`config.mk`:
```
export PLATFORM = ihp-sg13g2
export DESIGN_NAME = axi_llc_burst_merger_flat
export DESIGN_NICKNAME = d
export VERILOG_FILES = /design/src/rtl/axi_llc_burst_merger_if.sv /design/src/rtl/axi_llc_burst_merger.sv /design/src/flat_wrapper.sv
export SDC_FILE = /design/constraint.sdc
export NUM_CORES = 1
export LEC_CHECK = 0
export BUFFER_PORTS_ARGS = -buffer_cell sg13g2_buf_2
export CORE_MARGIN = 25
export CORE_UTILIZATION = 48
export DETAILED_ROUTE_END_ITERATION = 12
export PLACE_DENSITY = 0.91
export REMOVE_ABC_BUFFERS = 1
export SLEW_MARGIN = 20
export SYNTH_ARGS = -nofsm -noshare
export SYNTH_HDL_FRONTEND = slang
export SYNTH_SLANG_ARGS = --single-unit
```
`constraint.sdc`:
```
create_clock -name clk_i -period 1.3 [get_ports clk_i]
set_input_delay 0.13 -clock clk_i [delete_from_list [all_inputs] [get_ports clk_i]]
set_output_delay 0.13 -clock clk_i [all_outputs]
set_load 0.005 [all_outputs]
```
`src/rtl/axi_llc_burst_merger_if.sv`:
```
// Write-response fragment stream and merged B channel of the LLC burst merger.
// Signal names are given from the merger's point of view; the merger uses the slave modport.
interface axi_llc_burst_merger_if #(
  parameter int unsigned IdWidth = 6
);
  logic               frag_valid_i;
  logic               frag_ready_o;
  logic [IdWidth-1:0] frag_id_i;
  logic [1:0]         frag_resp_i;
  logic               frag_last_i;
  logic               b_valid_o;
  logic               b_ready_i;
  logic [IdWidth-1:0] b_id_o;
  logic [1:0]         b_resp_o;

  modport slave (
    input  frag_valid_i, frag_id_i, frag_resp_i, frag_last_i, b_ready_i,
    output frag_ready_o, b_valid_o, b_id_o, b_resp_o
  );

  modport master (
    output frag_valid_i, frag_id_i, frag_resp_i, frag_last_i, b_ready_i,
    input  frag_ready_o, b_valid_o, b_id_o, b_resp_o
  );
endinterface

```
`src/rtl/axi_llc_burst_merger.sv`:
```
// Merges per-cache-line write completions back into one AXI B beat per original burst.
// Optional statistics counters are enabled with `define AXI_LLC_BURST_MERGER_STAT_EN.
module axi_llc_burst_merger #(
  parameter int unsigned IdWidth  = 6,
  parameter int unsigned CntWidth = 9
) (
  input  logic                clk_i,
  input  logic                rst_i,
  axi_llc_burst_merger_if.slave bus,
  output logic                id_err_o,
  output logic [CntWidth-1:0] frag_cnt_o,
  output logic [31:0]         burst_cnt_o
);

  localparam logic [1:0] RESP_OKAY   = 2'b00;
  localparam logic [1:0] RESP_EXOKAY = 2'b01;
  localparam logic [1:0] RESP_SLVERR = 2'b10;
  localparam logic [1:0] RESP_DECERR = 2'b11;

  typedef enum logic [1:0] {
    IDLE  = 2'd0,
    ACCUM = 2'd1,
    OUT   = 2'd2
  } state_e;

  // Pairwise merge is associative: EXOKAY survives only while every fragment so far was EXOKAY.
  function automatic logic [1:0] merge_resp(input logic [1:0] a, input logic [1:0] b);
    logic [1:0] r;
    if ((a == RESP_DECERR) || (b == RESP_DECERR)) begin
      r = RESP_DECERR;
    end else if ((a == RESP_SLVERR) || (b == RESP_SLVERR)) begin
      r = RESP_SLVERR;
    end else if ((a == RESP_EXOKAY) && (b == RESP_EXOKAY)) begin
      r = RESP_EXOKAY;
    end else begin
      r = RESP_OKAY;
    end
    return r;
  endfunction

  state_e             state_q, state_d;
  logic [IdWidth-1:0] acc_id_q, acc_id_d;
  logic [1:0]         acc_resp_q, acc_resp_d;
  logic               b_valid_q, b_valid_d;
  logic [IdWidth-1:0] b_id_q, b_id_d;
  logic [1:0]         b_resp_q, b_resp_d;
  logic               id_err_q, id_err_d;

  logic frag_ready_s;
  logic frag_hs_s;
  logic b_hs_s;
  logic first_s;
  logic id_mis_s;

  // A fragment is first of its burst unless one is already open; in OUT it can only enter with the B handshake.
  assign frag_ready_s = (state_q != OUT) | bus.b_ready_i;
  assign frag_hs_s    = bus.frag_valid_i & frag_ready_s;
  assign b_hs_s       = b_valid_q & bus.b_ready_i;
  assign first_s      = (state_q != ACCUM);
  assign id_mis_s     = ~first_s & (bus.frag_id_i != acc_id_q);

  // Next-state, accumulator and B output logic.
  always_comb begin
    state_d    = state_q;
    acc_id_d   = acc_id_q;
    acc_resp_d = acc_resp_q;
    b_valid_d  = b_valid_q;
    b_id_d     = b_id_q;
    b_resp_d   = b_resp_q;
    id_err_d   = 1'b0;

    if (b_hs_s) begin
      b_valid_d = 1'b0;
    end else begin
      b_valid_d = b_valid_q;
    end

    if (frag_hs_s) begin
      if (first_s) begin
        acc_id_d   = bus.frag_id_i;
        acc_resp_d = bus.frag_resp_i;
      end else if (id_mis_s) begin
        acc_resp_d = merge_resp(merge_resp(acc_resp_q, bus.frag_resp_i), RESP_SLVERR);
      end else begin
        acc_resp_d = merge_resp(acc_resp_q, bus.frag_resp_i);
      end
      id_err_d = id_mis_s;
      if (bus.frag_last_i) begin
        b_valid_d = 1'b1;
        b_id_d    = acc_id_d;
        b_resp_d  = acc_resp_d;
        state_d   = OUT;
      end else begin
        state_d   = ACCUM;
      end
    end else begin
      case (state_q)
        IDLE:    state_d = IDLE;
        ACCUM:   state_d = ACCUM;
        OUT:     state_d = b_hs_s ? IDLE : OUT;
        default: state_d = IDLE;
      endcase
    end
  end

  // State and output registers.
  always_ff @(posedge clk_i) begin
    if (rst_i) begin
      state_q    <= IDLE;
      acc_id_q   <= '0;
      acc_resp_q <= RESP_OKAY;
      b_valid_q  <= 1'b0;
      b_id_q     <= '0;
      b_resp_q   <= RESP_OKAY;
      id_err_q   <= 1'b0;
    end else begin
      state_q    <= state_d;
      acc_id_q   <= acc_id_d;
      acc_resp_q <= acc_resp_d;
      b_valid_q  <= b_valid_d;
      b_id_q     <= b_id_d;
      b_resp_q   <= b_resp_d;
      id_err_q   <= id_err_d;
    end
  end

`ifdef AXI_LLC_BURST_MERGER_STAT_EN
  logic [CntWidth-1:0] acc_cnt_q, acc_cnt_d;
  logic [CntWidth-1:0] frag_cnt_q;
  logic [31:0]         burst_cnt_q;

  // Fragment count of the open burst, saturating at all-ones.
  always_comb begin
    acc_cnt_d = acc_cnt_q;
    if (frag_hs_s) begin
      if (first_s) begin
        acc_cnt_d = {{(CntWidth-1){1'b0}}, 1'b1};
      end else if (&acc_cnt_q) begin
        acc_cnt_d = acc_cnt_q;
      end else begin
        acc_cnt_d = acc_cnt_q + {{(CntWidth-1){1'b0}}, 1'b1};
      end
    end else begin
      acc_cnt_d = acc_cnt_q;
    end
  end

  // Statistics registers.
  always_ff @(posedge clk_i) begin
    if (rst_i) begin
      acc_cnt_q   <= '0;
      frag_cnt_q  <= '0;
      burst_cnt_q <= 32'd0;
    end else begin
      acc_cnt_q <= acc_cnt_d;
      if (frag_hs_s && bus.frag_last_i) begin
        frag_cnt_q <= acc_cnt_d;
      end
      if (b_hs_s) begin
        burst_cnt_q <= burst_cnt_q + 32'd1;
      end
    end
  end

  assign frag_cnt_o  = frag_cnt_q;
  assign burst_cnt_o = burst_cnt_q;
`else
  assign frag_cnt_o  = '0;
  assign burst_cnt_o = 32'd0;
`endif

  assign bus.frag_ready_o = frag_ready_s;
  assign bus.b_valid_o    = b_valid_q;
  assign bus.b_id_o       = b_id_q;
  assign bus.b_resp_o     = b_resp_q;
  assign id_err_o         = id_err_q;

endmodule

```
`src/flat_wrapper.sv`:
```
// flat-port wrapper written by rule: the top's interface ports become plain ports
module axi_llc_burst_merger_flat 
#(
  parameter int unsigned IdWidth  = 6,
  parameter int unsigned CntWidth = 9
)
  (clk_i, rst_i, id_err_o, frag_cnt_o, burst_cnt_o, bus_frag_valid_i, bus_frag_id_i, bus_frag_resp_i, bus_frag_last_i, bus_b_ready_i, bus_frag_ready_o, bus_b_valid_o, bus_b_id_o, bus_b_resp_o);
  axi_llc_burst_merger_if #(.IdWidth(IdWidth)) bus_i ();
  input  logic clk_i;
  input  logic rst_i;
  output logic id_err_o;
  output logic [CntWidth-1:0] frag_cnt_o;
  output logic [31:0] burst_cnt_o;
  input wire logic [$bits(bus_i.frag_valid_i)-1:0] bus_frag_valid_i;
  input wire logic [$bits(bus_i.frag_id_i)-1:0] bus_frag_id_i;
  input wire logic [$bits(bus_i.frag_resp_i)-1:0] bus_frag_resp_i;
  input wire logic [$bits(bus_i.frag_last_i)-1:0] bus_frag_last_i;
  input wire logic [$bits(bus_i.b_ready_i)-1:0] bus_b_ready_i;
  output wire logic [$bits(bus_i.frag_ready_o)-1:0] bus_frag_ready_o;
  output wire logic [$bits(bus_i.b_valid_o)-1:0] bus_b_valid_o;
  output wire logic [$bits(bus_i.b_id_o)-1:0] bus_b_id_o;
  output wire logic [$bits(bus_i.b_resp_o)-1:0] bus_b_resp_o;
  assign bus_i.frag_valid_i = bus_frag_valid_i;
  assign bus_i.frag_id_i = bus_frag_id_i;
  assign bus_i.frag_resp_i = bus_frag_resp_i;
  assign bus_i.frag_last_i = bus_frag_last_i;
  assign bus_i.b_ready_i = bus_b_ready_i;
  assign bus_frag_ready_o = bus_i.frag_ready_o;
  assign bus_b_valid_o = bus_i.b_valid_o;
  assign bus_b_id_o = bus_i.b_id_o;
  assign bus_b_resp_o = bus_i.b_resp_o;
  axi_llc_burst_merger #(.IdWidth(IdWidth), .CntWidth(CntWidth)) u_core (.clk_i(clk_i), .rst_i(rst_i), .bus(bus_i), .id_err_o(id_err_o), .frag_cnt_o(frag_cnt_o), .burst_cnt_o(burst_cnt_o));
endmodule
```
# After elaboration in Yosys (flattened, before gate mapping)
# Cells that the tools add are included.
[op_classes]
eq_ne = 12
mux = 17
bitwise_logic = 6
n_reduce_logical = 5
[ops]
columns = ["cell", "count"]
rows = [
  ["2-to-1 mux 2 bit", 10],
  ["== test 2 bit, second input constant", 6],
  ["== test 2 x 1 -> 1 bit, second input constant", 3],
  ["2-to-1 mux 6 bit", 1],
  ["inequality test 6 bit", 1],
  ["2-to-1 mux 1 bit", 5],
  ["one-hot mux 2 bit (2 select lines)", 1],
  ["bitwise AND 1 bit", 3],
  ["logical OR 1 bit", 2],
  ["inequality test 2 x 1 -> 1 bit, second input constant", 1],
  ["inequality test 2 bit, second input constant", 1],
  ["NOT 1 bit", 2],
  ["AND reduction 2 bit", 1],
  ["OR reduction 2 bit", 1],
  ["logical AND 1 bit", 1],
  ["bitwise OR 1 bit", 1],
]
[totals]
ff_bits = 20
inputBits = 13
elab_cells = 47

# Longest topological paths before layout
[depth]
word_depth = 12
depth_mapped = 6
depth_no_buf = 5

# Worst setup path after synthesis
# No wires, ideal clock.
[synth_timing]
kind = "register to register"
startpoint = "register u_core.state_q[0]"
endpoint = "register u_core.acc_id_q[1]"
setup_time_ps = 127
arrival_time_ps = 811
path_slack_ps = 362
stages_incl_launch_ff = 6
path_buffers = 0
period_less_slack_ps = 938
path_cell_list = "dfrbpq_1 -> nand2b_2 -> o21ai_1 -> nand2b_2 -> nand2_1 -> a21oi_2"
[synth_between]
elab_chain_len = 3
elab_cells_between_ends = 5
cone_classes = "eq/ne (2); mux (1); bitwise (2)"
[synth_rtl]
columns = ["item", "line", "text"]
rows = [
  ["start: declaration", "axi_llc_burst_merger.sv:41", "state_e state_q, state_d;"],
  ["start signal: assignment", "axi_llc_burst_merger.sv:117", "state_q <= state_d;"],
  ["inequality test 2 bit", "axi_llc_burst_merger.sv:56", "assign frag_ready_s = (state_q != OUT) | bus.b_ready_i;"],
  ["bitwise OR 1 bit", "axi_llc_burst_merger.sv:56", ""],
  ["bitwise AND 1 bit", "axi_llc_burst_merger.sv:57", "assign frag_hs_s = bus.frag_valid_i & frag_ready_s;"],
  ["end signal: assignment", "axi_llc_burst_merger.sv:118", "acc_id_q <= acc_id_d;"],
  ["end: declaration", "axi_llc_burst_merger.sv:42", "logic [IdWidth-1:0] acc_id_q, acc_id_d;"],
]
# Several ways; a longest one is shown, not always the timed one.
# A chain may end at the register's enable or synchronous reset.

# Worst setup path after layout
[layout_timing]
startpoint = "register u_core.state_q[0]"
endpoint = "register u_core.b_resp_q[1], in the netlist u_core.bus.b_resp_o[1]"
[layout_between]
elab_chain_len = 5
elab_cells_between_ends = 9
cone_classes = "eq/ne (2); mux (2); bitwise (4); reduce/logical (1)"
[layout_rtl]
columns = ["item", "line", "text"]
rows = [
  ["inequality test 2 x 1 -> 1 bit", "axi_llc_burst_merger.sv:59", "assign first_s = (state_q != ACCUM);"],
  ["NOT 1 bit", "axi_llc_burst_merger.sv:60", "assign id_mis_s = ~first_s & (bus.frag_id_i != acc_id_q);"],
  ["bitwise AND 1 bit", "axi_llc_burst_merger.sv:60", ""],
  ["2-to-1 mux 2 bit", "axi_llc_burst_merger.sv:82", "end else if (id_mis_s) begin"],
  ["2-to-1 mux 2 bit", "axi_llc_burst_merger.sv:79", "if (first_s) begin"],
  ["end signal: assignment", "axi_llc_burst_merger.sv:122", "b_resp_q <= b_resp_d;"],
  ["end: declaration", "axi_llc_burst_merger.sv:46", "logic [1:0] b_resp_q, b_resp_d;"],
]
# Several ways; a longest one is shown, not always the timed one.

==> run metrics <==
status complete, no violations; Die X 118 µm; Metal3 wire len 1.88 mm; fin cells 206; clock sinks 20; Cell variety after synth 28; worst-skew pair later-pin latency 0.20 ns; cell family with most CP delay compound AO/OA/AOI/OAI gates; Global Route Usage Sum 4.68%; final wirelength 4.69 mm; Metal4 wire length 45 µm; leakage power 0.113 µW; Initial DRT Pass Iterations 4; Vias/cell 4.45; Final ANT Viol Nets 0; Filler Cells Inserted 253; Die Area 14000 µm²; remaining routing DRC violations 0; initial cell density of the core 51.6%; Inserted Diodes 0; Reg clk slew, reported paths 0.06 ns; Switching Power 237 µW; Period minus WS final 1.11 ns; # IOs 65; TritonCTS buffer count 5; Longest Clk Path Bufs 2; clock skew 0.00687 ns; Tot Pwr 1260 µW; Core ar. 4350 µm²; switching share of total power 18.8%; critical path endpoint category register; Die Y 118 µm; clock root cell buf_2; Final GP Congestion 0.524; Max-Cap Viols 0; Slew @ Worst Pin 0.222 ns; Warnings, synthesis 1; Hold WC Path Type primary input to register; WP data required 1.38 ns; highest clock rate 0.897 GHz; Multi-input gate area 889 µm²; share of cells above drive strength 1 18.9%; Clk pwr share 16.0%; Placed Cells 201; WP buf/inv 2; Worst Path Max Fanout 5; Worst Setup Path Type register to register; largest net degree at the start of global routing 9; CP peak stage delay 0.20 ns; Core Rows 17; routed via count 916; CTS Hold Bufs 0; Metal2 WL 2.77 mm; critical-path cell list nand2b_2, o21ai_1, buf_1, buf_1, nor3_1, a21o_1; Comb pwr share 13.5%; internal power 1020 µW; setup repair bufs after CTS 0; final net count 221; synthesized cell area 2240 µm²; most common cell after layout, fill and taps aside tielo; FF+latch area 980 µm²; commonest cells after routing, fill and taps aside 41 x tielo, 28 x buf_2, 20 x dfrbpq_1, 20 x tiehi, 15 x nand2_1; area grow syn2layout 18.2%; slowest cell on the critical path o21ai_1; Slew Limit Fails 0; sequential share of power 70.5%; Power Dens Cells 476 nW/µm²; post-CTS resize count 0; crit path launch type register; final HPWL from detailed placement 4.03 mm; vias in the first global route 1003; CTS tree done; Post-Synthesis Cells 156; Post-Syn Area per Cell 14.4 µm²; final setup violation count 0; Yosys reg bits 20; post-synthesis sequential area ratio 43.7%; CP dominant cell by count buf_1; Post-synth top flop dfrbpq_1; Well Taps 0; RSZ-0062 raised after global routing no; Critical Path AT 1.20 ns; max-fanout violation count 0; final hold violations 0; Tcrit/Tclk final 85.8%; global-route wire length before repair 6.91 mm; initial drt markers 45; highest metal layer with signal wires Metal4; WL/cell 22.8 µm; VDD IR max 2.91 mV; post-route setup TNS 0 ns; Max-slew headroom 91.1%; antenna violations before repair 0; global route overflow 0; IO buf count 23; # H-tree levels 2
-- tightest hold or removal path, delay by kind of cell --
family	cells	cell delay, ns
AOI/OAI and AO/OA	1	0.05
buffers and inverters	1	0.07
and+or+nand+nor	1	0.04
-- synthesized netlist by cell type (2+ instances only) --
library cell,n,share of area (%)
a21oi_2,6,3.9
dfrbpq_1,20,44
buf_2,3,1.2
xnor2_1,4,2.6
nor2_1,10,3.2
a221oi_1,3,1.9
o21ai_1,5,2.0
buf_1,43,14
nand2b_1,2,0.81
nand3_1,2,0.81
a21oi_1,2,0.81
a21o_1,2,1.1
inv_1,4,0.97
nor3_1,8,3.2
xor2_1,2,1.3
mux2_1,6,4.9
nand2_1,15,4.9
nor2b_1,8,3.2
nand2b_2,2,1.3
-- layer usage --
| metal | vias up | global-route usage (%) |
|---|---|---|
| Metal1 | 525 | - |
| Metal2 | 383 | 12.4 |
| Metal3 | 8 | 6.94 |
| Metal4 | 0 | 0 |
| Metal5 | - | 0 |
-- worst paths after layout --
path | to | cells past startpoint | startpoint | slack [ns]
worst max-delay path | u_core.bus.b_resp_o[1] | 6 | u_core.state_q[0] | 0.19
worst min-delay path | u_core.acc_id_q[0] | 3 | bus_frag_id_i[0] | 0.12
worst max register to register | u_core.bus.b_resp_o[1] | 6 | u_core.state_q[0] | 0.19
worst min register to register | u_core.bus.b_id_o[3] | 2 | u_core.bus.b_id_o[3] | 0.31
-- sequential cells by signal, summed over array words and instances, names as in the netlist --
register / cells
u_core.acc_id_q: 6
u_core.acc_resp_q: 2
u_core.bus.b_id_o: 6
u_core.bus.b_resp_o: 2
u_core.bus.b_valid_o: 1
u_core.id_err_o: 1
u_core.state_q: 2
-- through the flow --
stage | hold slack (ns) | util [%] | setup slack [ns] | area, µm²
6_report | 0.123 | 61.0 | 0.185 | 2650
3_3_place_gp | 0.295 | 59.9 | 0.258 | 2610
2_1_floorplan | 0.180 | - | 0.176 | 2330
5_1_grt | 0.0998 | 61.0 | 0.121 | 2650
4_1_cts | 0.115 | 61.0 | 0.195 | 2650
3_5_place_dp | 0.301 | 59.9 | 0.235 | 2610
-- kinds of logic (layout without fill, tap and decap cells) --
family	Yosys count	count (layout)	share of synthesized area (%)
other cells	2	61	0.647
flops	20	20	43.7
xor+xnor	6	6	3.88
buf+inv	50	41	16.1
simple gates	53	53	20.6
compound gates	19	19	10.3
mux	6	6	4.85
-- power groups by stage --
| stage | clock, µW | combinational, µW | sequential [µW] |
|---|---|---|---|
| 2_1_floorplan | 0 | 101 | 900 |
| 3_3_place_gp | 0 | 160 | 901 |
| 3_5_place_dp | 0 | 163 | 903 |
| 4_1_cts | 207 | 164 | 890 |
| 5_1_grt | 235 | 194 | 891 |
| 6_report | 202 | 170 | 890 |
-- layout make-up --
class | instances | area share, %
clock buffer | 5 | 1.71
multi-input combinational | 84 | 33.5
sequential | 20 | 36.9
inverter | 4 | 0.821
tie | 61 | 16.7
timing repair buffer | 32 | 10.3
(Power assumes the default switching activity.)
